--- src/rtl/dbg_guv_log_arb_pkg.sv ---
// ---------------------------------------------------------------------------
// dbg_guv_log_arb_pkg
//
// Shared definitions for the dbg_guv log arbiter:
//   - DBG_GUV_LOG_FLIT_W  : width of one log/receipt flit (32 bits)
//   - DBG_GUV_LOG_SLICE   : selects source i's flit from a flattened bus
//   - DBG_GUV_AXIS_FLIT   : AXI-Stream handshake (flit moves when valid & ready)
//   - LOG_FLIT_W          : package-level copy of the flit width
//   - arb_state_e         : arbiter lock state
//
// No ports; this file is compiled ahead of the modules that import it.
// ---------------------------------------------------------------------------
`ifndef DBG_GUV_LOG_ARB_PKG_SV
`define DBG_GUV_LOG_ARB_PKG_SV

`define DBG_GUV_LOG_FLIT_W 32
`define DBG_GUV_LOG_SLICE(bus, i) bus[`DBG_GUV_LOG_FLIT_W*(i) +: `DBG_GUV_LOG_FLIT_W]
`define DBG_GUV_AXIS_FLIT(valid, ready) ((valid) && (ready))

package dbg_guv_log_arb_pkg;

    localparam int LOG_FLIT_W = `DBG_GUV_LOG_FLIT_W;

    // UNLOCKED: round-robin pick among valid sources.
    // LOCKED:   one source owns the output until its TLAST flit is accepted.
    typedef enum logic {
        ARB_UNLOCKED = 1'b0,
        ARB_LOCKED   = 1'b1
    } arb_state_e;

endpackage

`endif

--- src/rtl/dbg_guv_log_arb_rr_pick.sv ---
// ---------------------------------------------------------------------------
// dbg_guv_log_arb_rr_pick
//
// Purely combinational round-robin picker. Scans the request vector starting
// at ptr and wrapping modulo N; returns the first requesting index.
//
// Parameters:
//   N  number of requesters
//   W  index width (2^W >= N)
// Ports:
//   req          in   N  request vector
//   ptr          in   W  highest-priority index (must be < N)
//   grant        out  W  index of the winning requester (0 when none)
//   grant_valid  out  1  at least one request present
// ---------------------------------------------------------------------------
module dbg_guv_log_arb_rr_pick
    import dbg_guv_log_arb_pkg::*;
#(
    parameter int N = 4,
    parameter int W = 2
) (
    input  logic [N-1:0] req,
    input  logic [W-1:0] ptr,
    output logic [W-1:0] grant,
    output logic         grant_valid
);

    // One extra bit so ptr + k can exceed N before the modulo fold.
    logic [W:0] cand;

    always_comb begin
        grant       = '0;
        grant_valid = 1'b0;
        cand        = '0;
        for (int k = 0; k < N; k++) begin
            cand = {1'b0, ptr} + (W+1)'(k);
            if (cand >= (W+1)'(N)) begin
                cand = cand - (W+1)'(N);
            end
            if (!grant_valid && req[cand[W-1:0]]) begin
                grant       = cand[W-1:0];
                grant_valid = 1'b1;
            end
        end
    end

endmodule

--- src/rtl/dbg_guv_log_arb.sv ---
// ---------------------------------------------------------------------------
// dbg_guv_log_arb
//
// Packet-aware round-robin arbiter merging N_IN 32-bit log streams into one.
// A source that wins keeps the grant until its TLAST flit is accepted. The
// output is a single register stage (1-cycle latency, full throughput);
// in_TREADY depends combinationally on out_TREADY.
//
// Optional feature (macro DBG_GUV_LOG_ARB_TIMEOUT_EN): a stall watchdog that
// releases a lock whose owner has held TVALID low for 2^TIMEOUT_W-1 cycles
// and sets the sticky 'dropped' flag. Without the macro, 'dropped' is 0.
//
// Parameters: N_IN (2..16), SRC_W (2^SRC_W >= N_IN), TIMEOUT_W.
// Ports:
//   clk         in   1          clock
//   rst         in   1          asynchronous reset, active-low
//   in_TDATA    in   32*N_IN    flattened source data, source i at [32i+31:32i]
//   in_TVALID   in   N_IN       per-source valid
//   in_TREADY   out  N_IN       per-source ready
//   in_TLAST    in   N_IN       per-source end of packet
//   out_TDATA   out  32         merged data
//   out_TVALID  out  1          output valid
//   out_TREADY  in   1          downstream ready
//   out_TLAST   out  1          end of packet
//   out_TDEST   out  SRC_W      source index of the flit
//   dropped     out  1          sticky watchdog-release flag
// ---------------------------------------------------------------------------
module dbg_guv_log_arb
    import dbg_guv_log_arb_pkg::*;
#(
    parameter int N_IN      = 4,
    parameter int SRC_W     = 2,
    parameter int TIMEOUT_W = 8
) (
    input  logic                       clk,
    input  logic                       rst,
    input  logic [LOG_FLIT_W*N_IN-1:0] in_TDATA,
    input  logic [N_IN-1:0]            in_TVALID,
    output logic [N_IN-1:0]            in_TREADY,
    input  logic [N_IN-1:0]            in_TLAST,
    output logic [LOG_FLIT_W-1:0]      out_TDATA,
    output logic                       out_TVALID,
    input  logic                       out_TREADY,
    output logic                       out_TLAST,
    output logic [SRC_W-1:0]           out_TDEST,
    output logic                       dropped
);

    arb_state_e             state;
    arb_state_e             state_next;
    logic [SRC_W-1:0]       ptr;
    logic [SRC_W-1:0]       ptr_next;
    logic [SRC_W-1:0]       lock_src;
    logic [SRC_W-1:0]       lock_src_next;

    logic [SRC_W-1:0]       pick_idx;
    logic                   pick_valid;

    logic [SRC_W-1:0]       g;
    logic                   g_active;
    logic [LOG_FLIT_W-1:0]  g_data;
    logic                   g_last;
    logic                   g_valid;

    logic                   slot_free;
    logic                   accept;
    logic                   wd_expire;

    dbg_guv_log_arb_rr_pick #(
        .N (N_IN),
        .W (SRC_W)
    ) u_pick (
        .req         (in_TVALID),
        .ptr         (ptr),
        .grant       (pick_idx),
        .grant_valid (pick_valid)
    );

    // The output register can take a new flit when it is empty or draining.
    assign slot_free = !out_TVALID || out_TREADY;

    // Granted source: the round-robin winner when unlocked, the owner when
    // locked. A locked owner stays granted even while its TVALID is low.
    always_comb begin
        g        = pick_idx;
        g_active = pick_valid;
        if (state == ARB_LOCKED) begin
            g        = lock_src;
            g_active = 1'b1;
        end
    end

    // Mux the granted source's flit; other sources' data/last are ignored.
    always_comb begin
        g_data  = '0;
        g_last  = 1'b0;
        g_valid = 1'b0;
        for (int i = 0; i < N_IN; i++) begin
            if (g == SRC_W'(i)) begin
                g_data  = `DBG_GUV_LOG_SLICE(in_TDATA, i);
                g_last  = in_TLAST[i];
                g_valid = in_TVALID[i];
            end
        end
    end

    // Output process: only the granted source sees ready, and nobody does
    // while reset is asserted.
    always_comb begin
        in_TREADY = '0;
        if (rst && g_active && slot_free) begin
            for (int i = 0; i < N_IN; i++) begin
                if (g == SRC_W'(i)) begin
                    in_TREADY[i] = 1'b1;
                end
            end
        end
    end

    assign accept = `DBG_GUV_AXIS_FLIT(g_valid, |in_TREADY);

    // Next-state process: a TLAST acceptance ends the packet and advances the
    // pointer past the winner; any other acceptance locks onto the winner.
    always_comb begin
        state_next    = state;
        ptr_next      = ptr;
        lock_src_next = lock_src;
        if (accept) begin
            if (g_last) begin
                state_next = ARB_UNLOCKED;
                ptr_next   = (g == SRC_W'(N_IN-1)) ? '0 : g + 1'b1;
            end else begin
                state_next    = ARB_LOCKED;
                lock_src_next = g;
            end
        end else if (wd_expire) begin
            state_next = ARB_UNLOCKED;
            ptr_next   = (lock_src == SRC_W'(N_IN-1)) ? '0 : lock_src + 1'b1;
        end
    end

    // State register process.
    always_ff @(posedge clk or negedge rst) begin
        if (!rst) begin
            state    <= ARB_UNLOCKED;
            ptr      <= '0;
            lock_src <= '0;
        end else begin
            state    <= state_next;
            ptr      <= ptr_next;
            lock_src <= lock_src_next;
        end
    end

    // Output register: load on acceptance, empty when drained with nothing
    // new, and hold every field while stalled by the downstream.
    always_ff @(posedge clk or negedge rst) begin
        if (!rst) begin
            out_TVALID <= 1'b0;
            out_TDATA  <= '0;
            out_TLAST  <= 1'b0;
            out_TDEST  <= '0;
        end else if (slot_free) begin
            if (accept) begin
                out_TVALID <= 1'b1;
                out_TDATA  <= g_data;
                out_TLAST  <= g_last;
                out_TDEST  <= g;
            end else begin
                out_TVALID <= 1'b0;
            end
        end
    end

`ifdef DBG_GUV_LOG_ARB_TIMEOUT_EN
    localparam logic [TIMEOUT_W-1:0] WD_LAST = TIMEOUT_W'((1 << TIMEOUT_W) - 2);

    logic [TIMEOUT_W-1:0] wd_cnt;

    // Release fires on the cycle the count would reach 2^TIMEOUT_W-1.
    assign wd_expire = (state == ARB_LOCKED) && !g_valid && (wd_cnt == WD_LAST);

    // Watchdog counts owner-idle cycles while locked; cleared by any accepted
    // flit and whenever the arbiter is not locked, so each lock starts at 0.
    always_ff @(posedge clk or negedge rst) begin
        if (!rst) begin
            wd_cnt <= '0;
        end else if (accept || state != ARB_LOCKED || wd_expire) begin
            wd_cnt <= '0;
        end else if (!g_valid) begin
            wd_cnt <= wd_cnt + 1'b1;
        end
    end

    // Sticky until reset so the host can tell a packet was truncated.
    always_ff @(posedge clk or negedge rst) begin
        if (!rst) begin
            dropped <= 1'b0;
        end else if (wd_expire) begin
            dropped <= 1'b1;
        end
    end
`else
    logic [TIMEOUT_W-1:0] unused_timeout_w;

    assign unused_timeout_w = '0;
    assign wd_expire        = 1'b0;
    assign dropped          = 1'b0;
`endif

endmodule
--- config.mk ---
export PLATFORM = ihp-sg13g2
export DESIGN_NAME = dbg_guv_log_arb
export DESIGN_NICKNAME = d
export VERILOG_FILES = /design/src/rtl/dbg_guv_log_arb_pkg.sv /design/src/rtl/dbg_guv_log_arb_rr_pick.sv /design/src/rtl/dbg_guv_log_arb.sv
export SDC_FILE = /design/constraint.sdc
export NUM_CORES = 1
export LEC_CHECK = 0
export BUFFER_PORTS_ARGS = -buffer_cell sg13g2_buf_2
export CAP_MARGIN = 20
export CORE_MARGIN = 20
export CORE_UTILIZATION = 51
export CTS_CLUSTER_DIAMETER = 40
export DETAILED_ROUTE_END_ITERATION = 8
export GPL_TIMING_DRIVEN = 0
export HOLD_SLACK_MARGIN = 0.03
export PLACE_DENSITY = 0.88
export SYNTH_ARGS = -nofsm -noshare
export SYNTH_HDL_FRONTEND = slang
export SYNTH_SLANG_ARGS = --single-unit
--- constraint.sdc ---
create_clock -name clk -period 3.1 [get_ports clk]
set_input_delay 0.62 -clock clk [delete_from_list [all_inputs] [get_ports clk]]
set_output_delay 0.62 -clock clk [all_outputs]
set_load 0.05 [all_outputs]
--- ihp-sg13g2_excerpts/config.mk ---
# From ihp-sg13g2/config.mk (excerpt)
# The design's config.mk overrides what is set with ?=.
export DONT_USE_CELLS += \
sg13g2_lgcp_1 \
sg13g2_sighold \
sg13g2_slgcp_1 \
sg13g2_dfrbp_2
export MIN_ROUTING_LAYER    ?= Metal2
export MAX_ROUTING_LAYER    ?= Metal5
--- ihp-sg13g2_excerpts/tech.lef ---
# From ihp-sg13g2/lef/sg13g2_tech.lef (excerpt)
LAYER Metal1
  TYPE ROUTING ;
  DIRECTION HORIZONTAL ;
  PITCH 0.42 ;
  WIDTH 0.16 ;
END Metal1
LAYER Metal2
  TYPE ROUTING ;
  DIRECTION VERTICAL ;
  PITCH 0.48 ;
  WIDTH 0.20 ;
END Metal2
LAYER Metal3
  TYPE ROUTING ;
  DIRECTION HORIZONTAL ;
  PITCH 0.42 ;
  WIDTH 0.20 ;
END Metal3
LAYER Metal4
  TYPE ROUTING ;
  DIRECTION VERTICAL ;
  PITCH 0.48 ;
  WIDTH 0.20 ;
END Metal4
LAYER Metal5
  TYPE ROUTING ;
  DIRECTION HORIZONTAL ;
  PITCH 0.42 ;
  WIDTH 0.20 ;
END Metal5
# From ihp-sg13g2/lef/sg13g2_stdcell.lef (excerpt)
SITE CoreSite
  CLASS CORE ;
  SIZE 0.48 BY 3.78 ;
END CoreSite
--- ihp-sg13g2_excerpts/setRC.tcl ---
# From ihp-sg13g2/setRC.tcl (excerpt)
# Resistance in kohm and capacitance in pF, per um of wire. Final timing uses extracted values instead.
set_layer_rc -layer Metal2 -resistance 2.53519E-03 -capacitance 1.69121E-04
set_layer_rc -layer Metal3 -resistance 1.54329E-03 -capacitance 1.82832E-04
set_layer_rc -layer Metal4 -resistance 6.31424E-04 -capacitance 1.66454E-04
set_layer_rc -layer Metal5 -resistance 6.84051E-04 -capacitance 8.57431E-05
set_wire_rc -signal -resistance 2.07259E-03 -capacitance 1.73072E-04
set_wire_rc -clock -resistance 2.48603E-03 -capacitance 1.44812E-04
--- ihp-sg13g2_excerpts/cells.lib ---
/* Excerpt of the cell library that the flow read, with its values unchanged. It holds, for a
   selection of cell families, the type with the most instances after synthesis of the first run. It
   also covers part of the worst setup path after layout of the first run. Some of that path's arcs
   have their delay table, in full. The other tables are samples, cut to their first index points.
   Other cells, attributes and tables are omitted. */
/* ihp-sg13g2/lib/sg13g2_stdcell_typ_1p20V_25C.lib */
library (sg13g2_stdcell_typ_1p20V_25C) {
  delay_model : table_lookup;
  capacitive_load_unit (1,pf);
  leakage_power_unit : "1pW";
  time_unit : "1ns";
  voltage_unit : "1V";
  nom_temperature : 25;
  nom_voltage : 1.2;
  operating_conditions (sg13g2_stdcell_typ_1p20V_25C) {
    process : 1;
    temperature : 25;
    voltage : 1.2;
  }
  power_lut_template (POWER_7x7ds1) {
    variable_1 : input_transition_time;
    variable_2 : total_output_net_capacitance;
  }
  lu_table_template (TIMING_DELAY_7x7ds1) {
    variable_1 : input_net_transition;
    variable_2 : total_output_net_capacitance;
  }
  power_lut_template (passive_POWER_7x1ds1) {
    variable_1 : input_transition_time;
  }
  cell (sg13g2_a21o_1) {
    area : 12.7008;
    cell_leakage_power : 158.296;
    pin (X) {
      direction : "output";
      function : "((A1*A2)+B1)";
      max_capacitance : 0.3;
    }
    pin (A1) {
      direction : "input";
      capacitance : 0.00271758;
      rise_capacitance : 0.00270998;
      fall_capacitance : 0.00272519;
    }
    pin (A2) {
      direction : "input";
      capacitance : 0.00280734;
      rise_capacitance : 0.00285139;
      fall_capacitance : 0.00276328;
    }
    pin (B1) {
      direction : "input";
      capacitance : 0.00263163;
      rise_capacitance : 0.00269596;
      fall_capacitance : 0.00256731;
    }
  }
  cell (sg13g2_buf_2) {
    area : 9.072;
    pin (X) {
      direction : "output";
      function : "A";
      max_capacitance : 0.6;
      timing () {
        related_pin : "A";
        timing_sense : positive_unate;
        timing_type : combinational;
        cell_rise (TIMING_DELAY_7x7ds1) {
          index_1 ("0.0186, 0.0966, 0.174, 0.3294, 0.6408, 1.263, 2.5074");
          index_2 ("0.001, 0.0468, 0.078, 0.1296, 0.216, 0.36, 0.6");
          values ( \
            "0.0560683, 0.126202, 0.169967, 0.241918, 0.362315, 0.562233, 0.895548", \
            "0.0935084, 0.164723, 0.20844, 0.280341, 0.400506, 0.601202, 0.934418", \
            "0.117733, 0.190429, 0.234213, 0.306203, 0.42641, 0.626761, 0.960431", \
            "0.152792, 0.229717, 0.272788, 0.344359, 0.46425, 0.664215, 0.997503", \
            "0.200937, 0.287749, 0.330368, 0.401223, 0.520785, 0.719891, 1.05289", \
            "0.26609, 0.368462, 0.411913, 0.48229, 0.601108, 0.800279, 1.13212", \
            "0.354724, 0.48041, 0.528316, 0.600564, 0.719995, 0.917843, 1.24889" \
          );
        }
      }
    }
    pin (A) {
      direction : "input";
      capacitance : 0.00261926;
      rise_capacitance : 0.002663;
      fall_capacitance : 0.00257552;
    }
  }
  cell (sg13g2_buf_8) {
    area : 23.5872;
    cell_leakage_power : 692.69;
    pin (X) {
      direction : "output";
      function : "A";
      max_capacitance : 2.4;
    }
    pin (A) {
      direction : "input";
      capacitance : 0.00856578;
      rise_capacitance : 0.00870885;
      fall_capacitance : 0.00842272;
    }
  }
  cell (sg13g2_dfrbpq_1) {
    area : 48.9888;
    cell_leakage_power : 510.516;
    pin (Q) {
      direction : "output";
      function : "IQ";
      max_capacitance : 0.3;
    }
    pin (CLK) {
      direction : "input";
      capacitance : 0.00276968;
      rise_capacitance : 0.00296935;
      fall_capacitance : 0.00253673;
      internal_power () {
        rise_power (passive_POWER_7x1ds1) {
          index_1 ("0.0186, 0.0966");
          values ( \
            "0.0110468, 0.0106605" \
          );
        }
      }
    }
    pin (D) {
      direction : "input";
      capacitance : 0.00141962;
      rise_capacitance : 0.00140953;
      fall_capacitance : 0.00142972;
    }
    pin (RESET_B) {
      direction : "input";
      capacitance : 0.00508666;
      rise_capacitance : 0.00509659;
      fall_capacitance : 0.00507838;
    }
    ff (IQ,IQN) {
      clear : "RESET_B'";
      clocked_on : "CLK";
      next_state : "D";
    }
  }
  cell (sg13g2_mux4_1) {
    area : 38.1024;
    cell_leakage_power : 464.975;
    pin (X) {
      direction : "output";
      function : "(A0*(!S0*!S1))+(A1*(S0*!S1))+(A2*(!S0*S1))+(A3*(S0*S1))";
      max_capacitance : 0.3;
      internal_power () {
        related_pin : "S1";
        rise_power (POWER_7x7ds1) {
          index_1 ("0.0186, 0.0966, 0.174");
          index_2 ("0.001, 0.0234, 0.039");
          values ( \
            "0.00743647, 0.00773567, 0.00778137", \
            "0.00772987, 0.00809227, 0.00811607", \
            "0.00800182, 0.00827592, 0.00834792" \
          );
        }
      }
    }
    pin (A0) {
      direction : "input";
      capacitance : 0.0027824;
      rise_capacitance : 0.00282588;
      fall_capacitance : 0.00273892;
    }
    pin (A1) {
      direction : "input";
      capacitance : 0.00275974;
      rise_capacitance : 0.00280055;
      fall_capacitance : 0.00271894;
    }
    pin (A2) {
      direction : "input";
      capacitance : 0.00278105;
      rise_capacitance : 0.0028228;
      fall_capacitance : 0.0027393;
    }
    pin (A3) {
      direction : "input";
      capacitance : 0.00284281;
      rise_capacitance : 0.00288339;
      fall_capacitance : 0.00280222;
    }
    pin (S0) {
      direction : "input";
      capacitance : 0.00824878;
      rise_capacitance : 0.00983066;
      fall_capacitance : 0.0066669;
    }
    pin (S1) {
      direction : "input";
      capacitance : 0.00501805;
      rise_capacitance : 0.0050733;
      fall_capacitance : 0.0049628;
    }
  }
  cell (sg13g2_nor2_1) {
    area : 7.2576;
    pin (Y) {
      direction : "output";
      function : "!(A+B)";
      max_capacitance : 0.3;
      timing () {
        related_pin : "A";
        timing_sense : negative_unate;
        timing_type : combinational;
        cell_fall (TIMING_DELAY_7x7ds1) {
          index_1 ("0.0186, 0.0966, 0.174, 0.3294, 0.6408, 1.263, 2.5074");
          index_2 ("0.001, 0.0234, 0.039, 0.0648, 0.108, 0.18, 0.3");
          values ( \
            "0.025147, 0.0766595, 0.111257, 0.168277, 0.263659, 0.422567, 0.687349", \
            "0.0514367, 0.123247, 0.160424, 0.218452, 0.313842, 0.472716, 0.7375", \
            "0.0665129, 0.158645, 0.202051, 0.265063, 0.362905, 0.521918, 0.786488", \
            "0.0866908, 0.21205, 0.267323, 0.343777, 0.45335, 0.618683, 0.883989", \
            "0.113926, 0.290583, 0.365769, 0.466, 0.602317, 0.793894, 1.07699", \
            "0.148626, 0.400171, 0.507214, 0.64446, 0.829718, 1.07396, 1.41199", \
            "0.191444, 0.541828, 0.697173, 0.897456, 1.15292, 1.49153, 1.93182" \
          );
        }
      }
    }
    pin (A) {
      direction : "input";
      capacitance : 0.00304068;
      rise_capacitance : 0.00301218;
      fall_capacitance : 0.00306918;
    }
    pin (B) {
      direction : "input";
      capacitance : 0.00291906;
      rise_capacitance : 0.00299277;
      fall_capacitance : 0.00284534;
    }
  }
  cell (sg13g2_nor2b_1) {
    area : 9.072;
    cell_leakage_power : 130.258;
    pin (Y) {
      direction : "output";
      function : "!(A+!B_N)";
      max_capacitance : 0.3;
    }
    pin (A) {
      direction : "input";
      capacitance : 0.00292348;
      rise_capacitance : 0.00299738;
      fall_capacitance : 0.00284958;
    }
    pin (B_N) {
      direction : "input";
      capacitance : 0.00226593;
      rise_capacitance : 0.00229613;
      fall_capacitance : 0.00223574;
    }
  }
}
# Word-level counts from Yosys, hierarchy flattened
# Cells that the tools add are included.
# W data, S select, Z words.
[op_classes] n_addsub=8 n_lt_le_gt_ge=8 n_eq_ne=3 muxes=45 n_bitwise=1 reduce_logical=16
[ops] cell="$mux W32" count=4
[ops] cell="$mux W1" count=24
[ops] cell="$mux W2" count=12
[ops] cell="$lt A2 B3 Y1 const B" count=4
[ops] cell="$ge A3 B3 Y1 const B" count=3
[ops] cell="$bmux W1 S2" count=4
[ops] cell="$sub A2 B1 Y2 const B" count=4
[ops] cell="$add A2 B2 Y3 const B" count=2
[ops] cell="$logic_and A1 B1 Y1" count=6
[ops] cell="$reduce_and A2 Y1" count=3
[ops] cell="$eq A2 B2 Y1 const B" count=2
[ops] cell="$logic_not A1 Y1" count=4
[ops] cell="$mux W4" count=1
[ops] cell="$reduce_or A4 Y1" count=1
[ops] cell="$add A2 B1 Y3 const B" count=1
[ops] cell="$ge A2 B3 Y1 const B" count=1
[ops] cell="$add A2 B1 Y2 const B" count=1
[ops] cell="$eq A2 B1 Y1 const B" count=1
[ops] cell="$logic_not A2 Y1" count=1
[ops] cell="$logic_or A1 B1 Y1" count=1
[ops] cell="$not A1 Y1" count=1
[totals] regBits=41 input_bits=139 output_inout_bits=41 elab_cells=88

# Logic depth before layout (Yosys ltp)
# Gate-level depths: netlist of the first run.
[logic_depth] depth_word=22 ltp_mapped=10 mapped_depth_nobuf=7

# Hierarchy
# A second synthesis of the first run with hierarchy kept.
[hier_totals] hier_cells=188 hier_area_um2=4808.0
[modules_own_cells] module="dbg_guv_log_arb" n_inst=1 cells_each=174 area_per_inst_um2=4672.0 seq_area_each_um2=2008.5
[modules_own_cells] module="dbg_guv_log_arb_rr_pick" n_inst=1 cells_each=14 area_per_inst_um2=136.1 seq_area_each_um2=0.0

# Worst setup path after synthesis of the first run
# Ideal clock, no wire load.
[synth_path] path_kind="input -> output" start="input in_TVALID[1]" end="output in_TREADY[0]" arrival_ns=1.703 t_required_ns=2.480 setup_slack_ns=0.777 stages=8 path_buffers=3 cell_sequence="buf_8 nor2b_1 a221oi_1 a21o_1 buf_8 buf_8 nand2b_1 nor2_1"
[synth_via] elab_chain_len=16 elab_cells_between_ends=29 classes_between="mux: 20; reduce/logical: 9"
[synth_lines] element="start: declaration" line="dbg_guv_log_arb.sv:38" text="input logic [N_IN-1:0] in_TVALID,"
[synth_lines] element="$bmux W1 S2" line="dbg_guv_log_arb_rr_pick.sv:40" text="if (!grant_valid && req[cand[W-1:0]]) begin"
[synth_lines] element="$mux W1 (implied by the code)" line="dbg_guv_log_arb_rr_pick.sv:40"
[synth_lines] element="$mux W1" line="dbg_guv_log_arb_rr_pick.sv:40"
[synth_lines] element="$logic_not A1 Y1" line="dbg_guv_log_arb_rr_pick.sv:40"
[synth_lines] element="$logic_and A1 B1 Y1" line="dbg_guv_log_arb_rr_pick.sv:40"
[synth_lines] element="$mux W1" line="dbg_guv_log_arb_rr_pick.sv:40"
[synth_lines] element="$logic_not A1 Y1" line="dbg_guv_log_arb_rr_pick.sv:40"
[synth_lines] element="$logic_and A1 B1 Y1" line="dbg_guv_log_arb_rr_pick.sv:40"
[synth_lines] element="$mux W1" line="dbg_guv_log_arb_rr_pick.sv:40"
[synth_lines] element="$logic_not A1 Y1" line="dbg_guv_log_arb_rr_pick.sv:40"
[synth_lines] element="$logic_and A1 B1 Y1" line="dbg_guv_log_arb_rr_pick.sv:40"
[synth_lines] element="$mux W2 / $mux W1 (equally long branches)" line="dbg_guv_log_arb_rr_pick.sv:40"
[synth_lines] element="$mux W2 / $mux W1 (equally long branches)" line="dbg_guv_log_arb.sv:87" text="if (state == ARB_LOCKED) begin"
[synth_lines] element="$logic_not A2 Y1 / $logic_and A1 B1 Y1 (equally long branches)" line="dbg_guv_log_arb.sv:113, dbg_guv_log_arb.sv:111"
[synth_lines] element="$mux W1 / $logic_and A1 B1 Y1 (equally long branches)" line="dbg_guv_log_arb.sv:113, dbg_guv_log_arb.sv:111"
[synth_lines] element="$mux W4 *" line="dbg_guv_log_arb.sv:111" text="if (rst && g_active && slot_free) begin"
[synth_lines] element="end: declaration" line="dbg_guv_log_arb.sv:39" text="output logic [N_IN-1:0] in_TREADY,"
# Every way passes the cells marked *; elsewhere a longest branch is shown, timed or not. The select of a mux whose other input is x is not followed.

# Worst setup path after layout of the first run
[layout_path] start="input in_TVALID[3]" end="output in_TREADY[0]"
# Same word-level chain as after synthesis.

# Use of the excerpt's cells after synthesis of the first run
[synth_cell_usage] cell_type="dfrbpq_1" count=41 total_area_um2=2008.5
[synth_cell_usage] cell_type="mux4_1" count=33 total_area_um2=1257.4
[synth_cell_usage] cell_type="buf_8" count=15 total_area_um2=353.8
[synth_cell_usage] cell_type="a21o_1" count=10 total_area_um2=127.0
[synth_cell_usage] cell_type="nor2b_1" count=9 total_area_um2=81.6
[synth_cell_usage] cell_type="nor2_1" count=8 total_area_um2=58.1
[synth_cell_usage] cell_type="types not in the excerpt (23)" count=101 total_area_um2=1391.5
[synth_cell_usage] cell_type="all cells" count=217 total_area_um2=5277.9

# Slew, load and delay along the final worst setup path of the first run
# With extracted wires. A load is pins plus wire; the timer also models wire resistance, so a delay can differ from the table's value at that load.
[layout_path_start] path_kind="input -> output" input_arrival_ns=0.6200
[layout_path_arcs] cell_type="buf_8" pins="A -> X" edge_in_out="rise -> rise" wire_delay_in_ns=0.0001 input_slew_ns=0.0002 fanout=3 output_load_pF=0.0155 cell_delay_ns=0.0525
[layout_path_arcs] cell_type="buf_1" pins="A -> X" edge_in_out="rise -> rise" wire_delay_in_ns=0.0002 input_slew_ns=0.0202 fanout=8 output_load_pF=0.0334 cell_delay_ns=0.1436
[layout_path_arcs] cell_type="nor2b_1" pins="B_N -> Y" edge_in_out="rise -> rise" wire_delay_in_ns=0.0007 input_slew_ns=0.1417 fanout=3 output_load_pF=0.0148 cell_delay_ns=0.1988
[layout_path_arcs] cell_type="o21ai_1" pins="B1 -> Y" edge_in_out="rise -> fall" wire_delay_in_ns=0.0000 input_slew_ns=0.1453 fanout=2 output_load_pF=0.0082 cell_delay_ns=0.0996
[layout_path_arcs] cell_type="a21oi_1" pins="A1 -> Y" edge_in_out="fall -> rise" wire_delay_in_ns=0.0001 input_slew_ns=0.0775 fanout=3 output_load_pF=0.0134 cell_delay_ns=0.1421
[layout_path_arcs] cell_type="or2_1" pins="A -> X" edge_in_out="rise -> rise" wire_delay_in_ns=0.0001 input_slew_ns=0.1364 fanout=1 output_load_pF=0.0098 cell_delay_ns=0.1322
[layout_path_arcs] cell_type="buf_8" pins="A -> X" edge_in_out="rise -> rise" wire_delay_in_ns=0.0001 input_slew_ns=0.0522 fanout=3 output_load_pF=0.0325 cell_delay_ns=0.0842
[layout_path_arcs] cell_type="buf_2" pins="A -> X" edge_in_out="rise -> rise" wire_delay_in_ns=0.0007 input_slew_ns=0.0301 fanout=8 output_load_pF=0.0919 cell_delay_ns=0.1942
[layout_path_arcs] cell_type="buf_8" pins="A -> X" edge_in_out="rise -> rise" wire_delay_in_ns=0.0006 input_slew_ns=0.1925 fanout=3 output_load_pF=0.0220 cell_delay_ns=0.1311
[layout_path_arcs] cell_type="buf_1" pins="A -> X" edge_in_out="rise -> rise" wire_delay_in_ns=0.0001 input_slew_ns=0.0323 fanout=8 output_load_pF=0.0638 cell_delay_ns=0.2328
[layout_path_arcs] cell_type="nor2_1" pins="A -> Y" edge_in_out="rise -> fall" wire_delay_in_ns=0.0025 input_slew_ns=0.2638 fanout=1 output_load_pF=0.0049 cell_delay_ns=0.0974
[layout_path_arcs] cell_type="buf_2" pins="A -> X" edge_in_out="fall -> fall" wire_delay_in_ns=0.0001 input_slew_ns=0.0664 fanout=1 output_load_pF=0.0525 cell_delay_ns=0.1516
[layout_path_end] arrival_ns=2.2861 t_required_ns=2.4800 setup_slack_ns=0.1939

==> results_dict.tcl, run 1 <==
set metrics [dict create \
    drive_gt1_share_pct 52.66 \
    worst-path-max-fanout 8 \
    vias 2591 \
    grt_usage_pct 10.10 \
    synthMuxAreaShare_pct 36.58 \
    multi_input_area_sq_um 2760 \
    setup_tns_ns 0 \
    syn_avg_cell_area_sq_um 24.32 \
    synthToLayoutAreaGrowth_pct 36.78 \
    crit_family "buffers and inverters" \
    synth_compound_area_share_pct 6.391 \
    cts_tree "built" \
    seq_area_sq_um 2009 \
    die_y_microns 141.7 \
    drv_fanout 0 \
    p_leak_nw 233.8 \
    synth_comb_area_leader "multiplexers" \
    yosysUniqueCellTypes 29 \
    die_area_sq_um 20090 \
    min_path_type "reg -> reg" \
    wl_per_cell_microns 34.48 \
    final_util_pct 72.53 \
    cts.reportedPaths.clkPinSlew_ns 0.05 \
    worst_pin_slew_ns 0.3818 \
    mostFrequentLayoutCell "buf_2" \
    drt_iter0_markers 153 \
    critPathLaunchType "input pin" \
    fp.dieW_microns 141.7 \
    synth.largest_area_cell "dfrbpq_1" \
    dp_hpwl_microns 12980 \
    cts_num_sinks 41 \
    cpMaxStageDelayCell "buf_1" \
    pwr_density_cell_nw_per_um2 532.3 \
    antenna_found_initial 0 \
    synthXorXnorAreaFrac_pct 0 \
    mostFrequentLayoutCells "177 x buf_2, 41 x dfrbpq_1, 33 x mux4_1" \
    syn_inst 217 \
    final_nets 567 \
    hold_ws_ns 0.3002 \
    hold_buffers 0 \
    maxSlewViolCount 0 \
    diodes 0 \
    path_buf_inv 7 \
    grt_max_degree 11 \
    nWellTaps 0 \
    io_buffers 176 \
    critPathMaxStageDelay_ns 0.23 \
    netlist_area_sq_um 5278 \
    maxCapViolCount 0 \
    drc 0 \
    slew_headroom_pct 84.77 \
    ir_worst_vdd_v 0.005501 \
    rsz0062_at_grt "false" \
    grt_pass1_wl_microns 21680 \
    timing.fmax_ghz 0.3441 \
    metal2_length_microns 7681 \
    cts-root-buf "buf_4" \
    viasPerCell 5.984 \
    clock_latency_ns 0.22 \
    wirelength_microns 14930 \
    ys_seq_area_share_pct 38.06 \
    cpMostUsedCell "buf_8" \
    worst_ep_arrival_time_ns 2.29 \
    dr.pass1.iters 4 \
    status "completed" \
    grt_pass1_vias 2830 \
    synthSimpleGateAreaFrac_pct 9.316 \
    timing.final.crit_share_pct 93.74 \
    nFillCells 441 \
    io_pins 180 \
    fin_crit_ns 2.906 \
    place_congestion 0.6333 \
    synth_top_area_share_pct 38.06 \
    dr_wl_metal3_microns 6905 \
    ys_warn_count 1 \
    hold_violations 0 \
    ys.flop_type "dfrbpq_1" \
    yosys-top-cells-area "dfrbpq_1 38%, mux4_1 24%, mux2_2 7.9%" \
    cts_made_buffers 9 \
    setup.worst_path.class "in -> out" \
    placementRows 26 \
    cp-end-kind "output pin" \
    cp.required_ns 2.48 \
    overflow 0 \
    synth-seq-cells 41 \
    cts_buffer_depth 2 \
    synthesis.nets 356 \
    fin_skew_ns 0.003766 \
    wl_metal4_microns 341 \
    core_sq_um 9954 \
    ant_nets 0 \
    h-tree-depth 3 \
    crit_chain "buf_8 -> buf_1 -> nor2b_1 -> o21ai_1 -> a21oi_1 -> or2_1 -> buf_8 -> buf_2 -> buf_8 -> buf_1 -> nor2_1 -> buf_2" \
    setup_viol 0 \
    start_util_pct 53.03 \
]
## through the flow
step,instances,setup WS (ns),instance area [sq um],power [W]
2_1_floorplan,217,0.7768,5278,0.003052
3_3_place_gp,393,0.6456,6875,0.003492
3_5_place_dp,416,0.06007,7042,0.003615
4_1_cts,432,0.06362,7210,0.003852
5_1_grt,433,0.07623,7220,0.003995
6_report,433,0.1939,7220,0.003843
## final cells by class
type | instances | area share (%)
clock buffers | 9 | 1.810
repair buffers | 200 | 24.55
inverters | 4 | 0.3016
clock inverters | 7 | 0.5278
plain buffers | 20 | 6.660
tie cells | 1 | 0.1005
flip-flops and latches | 41 | 27.82
multi-input cells | 151 | 38.23
## power by group
group	internal [W]	total [W]	switching [W]
registers	0.00110	0.00119	0.0000901
clock network	0.000113	0.000238	0.000124
logic	0.00131	0.00242	0.00110
## per-layer routing
metal	part of all wire, %	global-route usage [%]	up-vias
Metal5	0	0	-
Metal4	2.3	0	0
Metal3	46	16.22	66
Metal2	51	25.28	1197
Metal1	-	-	1328
## cells in the mapped netlist, types with 5 or more instances
library cell and count:
dfrbpq_1 41, mux4_1 33, mux2_2 21, buf_8 15, mux2_1 14, a21o_1 10
nor2b_1 9, nor2_1 8, nand2b_1 7, nand3b_1 7, o21ai_1 7, nand2_1 6
a21oi_1 5, nand3_1 5
## kinds of logic (layout without fill, tap and decap cells)
kind of cell / count (synthesis) / after routing
buf+inv: 24 / 240
compound gates: 30 / 30
flops: 41 / 41
simple gates: 53 / 53
other cells: 1 / 1
mux: 68 / 68
## tightest hold or removal path, stage by stage, from the launching register on
cell      delay, ns
dfrbpq_1       0.19
nand2_1        0.04
o21ai_1        0.04
## repair_timing
item	4_1_cts	5_1_grt
endpoints found under the setup margin	0	2
setup buffers	0	0
gates resized for setup	0	1
## final timing paths
kind,start,endpoint,slack [ns],depth (start not counted)
min in group asynchronous,rst,ptr[1],0.72,2
setup reg to reg,ptr[1],out_TDATA[17],0.95,10
max in group asynchronous,rst,out_TDATA[17],1.91,4
hold / removal,out_TDEST[1],out_TDEST[1],0.30,2
hold reg to reg,out_TDEST[1],out_TDEST[1],0.30,2
setup / recovery,in_TVALID[3],in_TREADY[0],0.19,12
## sequential cells by signal, indices dropped and copies added, names as in the netlist
name and count:
out_TLAST 1, out_TDEST 2, ptr 2, state 1, lock_src 2, out_TVALID 1, out_TDATA 32
(Power assumes the default switching activity.)
==> run 2, diff against run 1 <==
--- a/config.mk
+++ b/config.mk
@@ -8,12 +8,15 @@
 export BUFFER_PORTS_ARGS = -buffer_cell sg13g2_buf_2
 export CAP_MARGIN = 20
 export CORE_MARGIN = 20
-export CORE_UTILIZATION = 51
+export CORE_UTILIZATION = 49
 export CTS_CLUSTER_DIAMETER = 40
 export DETAILED_ROUTE_END_ITERATION = 8
 export GPL_TIMING_DRIVEN = 0
 export HOLD_SLACK_MARGIN = 0.03
-export PLACE_DENSITY = 0.88
+export PLACE_DENSITY = 0.87
+export SLEW_MARGIN = 20
 export SYNTH_ARGS = -nofsm -noshare
 export SYNTH_HDL_FRONTEND = slang
+export SYNTH_HIERARCHICAL = 1
 export SYNTH_SLANG_ARGS = --single-unit
+export TNS_END_PERCENT = 1
==> run 2 against run 1 <==
Net effect:
- synthesized cell count shrank 13%
- combinational power shrank 17%
- die area shrank 3.7%
- non-clock buffer count shrank 8
- clock power grew 3%
- sequential cell count is the same
==> results_dict.tcl, run 2 <==
set metrics [dict create \
    status "completed" \
    metal2_length_microns 8480 \
    nWellTaps 0 \
    crit_chain "buf_2 -> mux2_1 -> a221oi_1 -> a21oi_1 -> buf_4 -> buf_2 -> buf_1 -> nor3_1 -> buf_2" \
    final_area_sq_um 6722 \
    setup_slack_ns 0.2563 \
    regToRegEndpoint "out_TDATA[11]" \
    core_sq_um 9344 \
    regToRegStartpoint "ptr[1]" \
    die_y_microns 139.1 \
    ant_nets 0 \
    mostFrequentLayoutCell "buf_2" \
    die_area_sq_um 19340 \
    synthToLayoutAreaGrowth_pct 39.81 \
    synth_common_cells "41 x dfrbpq_1, 39 x mux2_1, 33 x mux4_1, 8 x buf_8, 7 x nor2b_1" \
    cts.reportedPaths.clkPinSlew_ns 0.05 \
    yosys.cell_count.top_type "dfrbpq_1" \
    hold_violations 0 \
    cts_resized 0 \
    rsz0062_at_grt "false" \
    dr.pass1.iters 4 \
    reg2reg_slack_ns 1.04 \
    slew_headroom_pct 83.42 \
    syn_avg_cell_area_sq_um 25.58 \
    wirelength_microns 14960 \
    global_route.usage.metal3_pct 14.27 \
    top_register "out_TDATA" \
    ir_worst_vdd_v 0.005962 \
    vias 2373 \
    worst_pin_slew_ns 0.4158 \
    start_util_pct 51.46 \
    fin_skew_ns 0.006889 \
    synth.largest_area_cell "dfrbpq_1" \
    fp.dieW_microns 139.1 \
    timing.fmax_ghz 0.3517 \
    worstHoldStart "out_TLAST" \
    drive_gt1_share_pct 50.75 \
    critPathMaxStageDelay_ns 0.38 \
    setup_tns_ns 0 \
    ys.flop_type "dfrbpq_1" \
    grt.metal4_usage_pct 0.2165 \
    dpl_cell_area_sq_um 6554 \
    reg2reg_depth 10 \
    dr_wl_metal3_microns 5959 \
    cp-end-kind "output pin" \
    netlist_area_sq_um 4808 \
    ys_seq_area_share_pct 41.77 \
    wl_per_cell_microns 37.39 \
    ys_warn_count 4 \
    cts_setup_buffers 0 \
    viasPerCell 5.933 \
    maxSlewViolCount 0 \
    synth-seq-cells 41 \
    cp-startpoint "in_TVALID[0]" \
    cts_tree "built" \
    timing.final.crit_share_pct 91.73 \
    holdPathStages 2 \
    drc 0 \
    io_buffers 178 \
    wl_metal4_microns 517 \
    io_pins 180 \
    maxCapViolCount 0 \
    cts_buffer_depth 2 \
    antenna_found_initial 0 \
    largest_register_ffs 32 \
    h-tree-depth 3 \
    grt_max_degree 9 \
    cp.required_ns 2.48 \
    clock_latency_ns 0.23 \
    overflow 0 \
    cts-root-buf "buf_4" \
    drv_fanout 0 \
    gr-usage-metal2_pct 27.90 \
    yosysUniqueCellTypes 29 \
    cts_made_buffers 9 \
    pwr_density_cell_nw_per_um2 510.8 \
    crit_family "buffers and inverters" \
    final_nets 534 \
    syn_inst 188 \
    diodes 0 \
    grt_pass1_wl_microns 20680 \
    hold_buffers 0 \
    worst_ep_arrival_time_ns 2.22 \
    cpMostUsedCell "buf_2" \
    mostFrequentLayoutCells "180 x buf_2, 41 x dfrbpq_1, 39 x mux2_1" \
    dp_hpwl_microns 12630 \
    grt_pass1_vias 2502 \
    preCtsSetupSlack_ns 0.2682 \
    min_path_type "reg -> reg" \
    synthesis.nets 327 \
    drt_iter0_markers 176 \
    placementRows 25 \
    worst-path-max-fanout 8 \
    yosys-top-cells-area "dfrbpq_1 42%, mux4_1 26%, mux2_1 15%" \
    p_leak_nw 219.3 \
    cpMaxStageDelayCell "a221oi_1" \
    synth_top_area_share_pct 41.77 \
    hold_end "out_TLAST" \
    place_congestion 0.5954 \
    grt_usage_pct 10.16 \
    setup_viol 0 \
    setup.worst_path.class "in -> out" \
    nFillCells 415 \
    fin_crit_ns 2.844 \
    critPathLaunchType "input pin" \
    busiest_layer "Metal2" \
    cts_num_sinks 41 \
    path_buf_inv 5 \
]
==> run 2: changes by cell type after synthesis, sizes merged, moves of 3 or more <==
cell and delta:
and2 +3, nand3b -5, buf -4, o21ai -4
nand2 -4, a21o -8, nor2 -5, nand2b -3
mux2 +5, nand3 -3, nor3 +4
==> run 2: per-stage QoR <==
stage | util, % | total power [W] | instances | hold slack, ns
2_1_floorplan | - | 0.002681 | 188 | 0.3071
3_3_place_gp | 68.74 | 0.003108 | 366 | 0.2847
3_5_place_dp | 70.14 | 0.003200 | 384 | 0.2943
4_1_cts | 71.94 | 0.003454 | 400 | 0.3086
5_1_grt | 71.94 | 0.003562 | 400 | 0.3190
6_report | 71.94 | 0.003433 | 400 | 0.3052
==> run 2: kinds of logic after synthesis <==
logic type             Yosys count  share of synthesized area (%)
AO/OA/AOI/OAI                   15                          3.205
buffers and inverters           22                          6.415
flip-flops                      41                          41.77
multiplexers                    73                          41.28
other                            1                         0.1509
AND/OR/NAND/NOR                 36                          7.170
==> run 2: final cells by class <==
type	instances	area [sq um]	area share, %
Timing Repair Buffer	196	1745	25.96
Clock buffer	9	130.6	1.943
Multi-Input combinational cell	124	2484	36.95
Buffer	16	264.9	3.941
Sequential cell	41	2009	29.88
Clock inverter	7	38.10	0.5668
Tie cell	1	7.258	0.1080
Inverter	6	43.55	0.6478
==> run 2: worst max-delay path by stage <==
stage | endpoint | slack, ns | cells after the start
6_report | in_TREADY[3] | 0.26 | 9
5_1_grt | in_TREADY[3] | 0.1 | 9
3_3_place_gp | in_TREADY[2] | 0.44 | 8
2_1_floorplan | in_TREADY[1] | 0.59 | 6
4_1_cts | in_TREADY[3] | 0.27 | 9
3_5_place_dp | in_TREADY[3] | 0.27 | 9
==> run 2: worst min-delay path, cell delays in order (launching register included) <==
cell      delay, ns
dfrbpq_1       0.19
o21ai_1        0.04
nand2_1        0.05
==> run 2: metal layers <==
layer	vias up	part of all wire, %
Metal3	63	40
Metal5	-	0
Metal1	1221	-
Metal4	0	3.5
Metal2	1089	57
==> run 2: report_power, final <==
group	switching [W]	total, W	internal, W
clock	0.000132	0.000245	0.000114
combinational	0.000983	0.00200	0.00102
sequential	0.000102	0.00119	0.00108
total	0.00122	0.00343	0.00222
==> run 3, diff against run 2 <==
--- a/config.mk
+++ b/config.mk
@@ -8,12 +8,12 @@
 export BUFFER_PORTS_ARGS = -buffer_cell sg13g2_buf_2
 export CAP_MARGIN = 20
 export CORE_MARGIN = 20
-export CORE_UTILIZATION = 49
+export CORE_UTILIZATION = 40
 export CTS_CLUSTER_DIAMETER = 40
 export DETAILED_ROUTE_END_ITERATION = 8
 export GPL_TIMING_DRIVEN = 0
 export HOLD_SLACK_MARGIN = 0.03
-export PLACE_DENSITY = 0.87
+export PLACE_DENSITY = 0.73
 export SLEW_MARGIN = 20
 export SYNTH_ARGS = -nofsm -noshare
 export SYNTH_HDL_FRONTEND = slang
==> run 3 against run 2 <==
Net effect:
- register-to-register slack lost 0.03 ns
- critical path depth is the same
- final cell count shrank 0.25%
- sequential power is essentially flat
- worst setup slack gained 0.017 ns
- final area shrank 0.11%
- largest power group unchanged
==> results_dict.tcl, run 3 (synthesis results as in run 2) <==
set metrics [dict create \
    regToRegStartpoint "ptr[1]" \
    dpl_cell_area_sq_um 6546 \
    fin_skew_ns 0.004651 \
    maxSlewViolCount 0 \
    grt_usage_pct 8.654 \
    cp.required_ns 2.48 \
    hold_violations 0 \
    multi_input_area_sq_um 2484 \
    wirelength_microns 14470 \
    cts_made_buffers 9 \
    grt_pass1_wl_microns 20270 \
    place_congestion 0.6264 \
    die_area_sq_um 22390 \
    diodes 0 \
    largest_register_ffs 32 \
    cts_tree "built" \
    drive_gt1_share_pct 50.88 \
    dr.pass1.iters 4 \
    maxCapViolCount 0 \
    final_nets 533 \
    min_path_type "reg -> reg" \
    antenna_found_initial 0 \
    instances_no_fill 399 \
    cts_buffer_depth 2 \
    mostFrequentLayoutCells "180 x buf_2, 41 x dfrbpq_1, 39 x mux2_1" \
    grt_pass1_vias 2531 \
    viasPerCell 5.747 \
    fin_crit_ns 2.827 \
    hold_buffers 0 \
    p_leak_nw 357.7 \
    final_area_sq_um 6715 \
    cts_num_sinks 41 \
    cp-end-kind "output pin" \
    nWellTaps 0 \
    pwr_density_cell_nw_per_um2 507.6 \
    seqPwrFrac_pct 34.7 \
    synthToLayoutAreaGrowth_pct 39.66 \
    ir_worst_vdd_v 0.006019 \
    worst-path-max-fanout 8 \
    setup.worst_path.class "in -> out" \
    nFillCells 604 \
    timing.fmax_ghz 0.3538 \
    place_inst 383 \
    overflow 0 \
    fp.dieW_microns 149.6 \
    top_register "out_TDATA" \
    drt_iter0_markers 129 \
    vias 2293 \
    worstHoldStart "out_TVALID" \
    mostFrequentLayoutCell "buf_2" \
    core_sq_um 11580 \
    dp_hpwl_microns 12500 \
    status "completed" \
    cts_resized 0 \
    cts_setup_buffers 0 \
    h-tree-depth 3 \
    drc 0 \
    reg2reg_depth 10 \
    p_switching_w 0.001191 \
    grt_max_degree 9 \
    hold_end "out_TVALID" \
    cts.reportedPaths.clkPinSlew_ns 0.04 \
    reg2reg_slack_ns 1.01 \
    critPathLaunchType "input pin" \
    setup_tns_ns 0 \
    slew_headroom_pct 83.15 \
    clock_latency_ns 0.23 \
    p_int_w 0.002217 \
    start_util_pct 41.51 \
    p_sw_share_pct 34.94 \
    placementRows 28 \
    clockPowerShare_pct 7.0 \
    holdPathStages 2 \
    die_y_microns 149.6 \
    drv_fanout 0 \
    worst_ep_arrival_time_ns 2.21 \
    combPwrFrac_pct 58.3 \
    seq_area_sq_um 2009 \
    worst_pin_slew_ns 0.4224 \
    io_buffers 178 \
    rsz0062_at_grt "false" \
    cts-root-buf "buf_4" \
    wl_per_cell_microns 36.26 \
    setup_viol 0 \
    io_pins 180 \
    timing.final.crit_share_pct 91.19 \
    ant_nets 0 \
    regToRegEndpoint "out_TDATA[28]" \
]
-- run 3: changes by cell type in the layout (fill, tap and decap cells not counted), sizes merged --
cell  delta
buf      -1
-- run 3: power groups by stage --
| stage | logic (W) | registers, W | clock network [W] |
|---|---|---|---|
| after floorplan | 0.00113 | 0.00155 | 0 |
| after global placement | 0.00195 | 0.00119 | 0 |
| after detailed placement | 0.00201 | 0.00119 | 0 |
| after CTS | 0.00201 | 0.00119 | 0.000245 |
| after global routing | 0.00209 | 0.00121 | 0.000263 |
| final | 0.00199 | 0.00118 | 0.000239 |
-- run 3: metrics by stage --
stage	utilization, %	worst slack (ns)	total power [W]	hold slack, ns
2_1_floorplan	-	0.5889	0.002681	0.3071
3_3_place_gp	55.45	0.4720	0.003131	0.2962
3_5_place_dp	56.52	0.2656	0.003200	0.2945
4_1_cts	57.97	0.2676	0.003440	0.3085
5_1_grt	57.97	0.1694	0.003563	0.3256
6_report	57.97	0.2732	0.003408	0.3102
-- run 3: area by class of cell --
cell class,count,share of cell area (%)
inverter,6,0.6485
tie,1,0.1081
timing repair buffer,195,25.88
clock inverter,7,0.5674
buffer,16,3.945
sequential,41,29.91
clock buffer,9,1.945
multi-input combinational,124,36.99
-- run 3: routing by layer --
metal | vias up | wire length (microns) | GRT usage (%)
Metal1 | 1219 | - | -
Metal5 | - | 0 | 0
Metal4 | 0 | 154 | 0.1255
Metal3 | 24 | 6735 | 14.70
Metal2 | 1050 | 7580 | 20.44
-- run 3: critical path: stages --
cell      delay (ns)
buf_2           0.09
mux2_1          0.12
a221oi_1        0.38
a21oi_1         0.16
buf_4           0.14
buf_2           0.11
buf_1           0.24
nor3_1          0.17
buf_2           0.18
-- run 3: worst max path at each step --
stage | startpoint | endpoint | slack [ns] | cells after the start
after detailed placement | in_TVALID[0] | in_TREADY[1] | 0.27 | 9
after global routing | in_TVALID[0] | in_TREADY[1] | 0.17 | 9
final | in_TVALID[0] | in_TREADY[3] | 0.27 | 9
after global placement | in_TVALID[0] | in_TREADY[0] | 0.47 | 8
after floorplan | in_TVALID[0] | in_TREADY[1] | 0.59 | 6
after CTS | in_TVALID[0] | in_TREADY[1] | 0.27 | 9
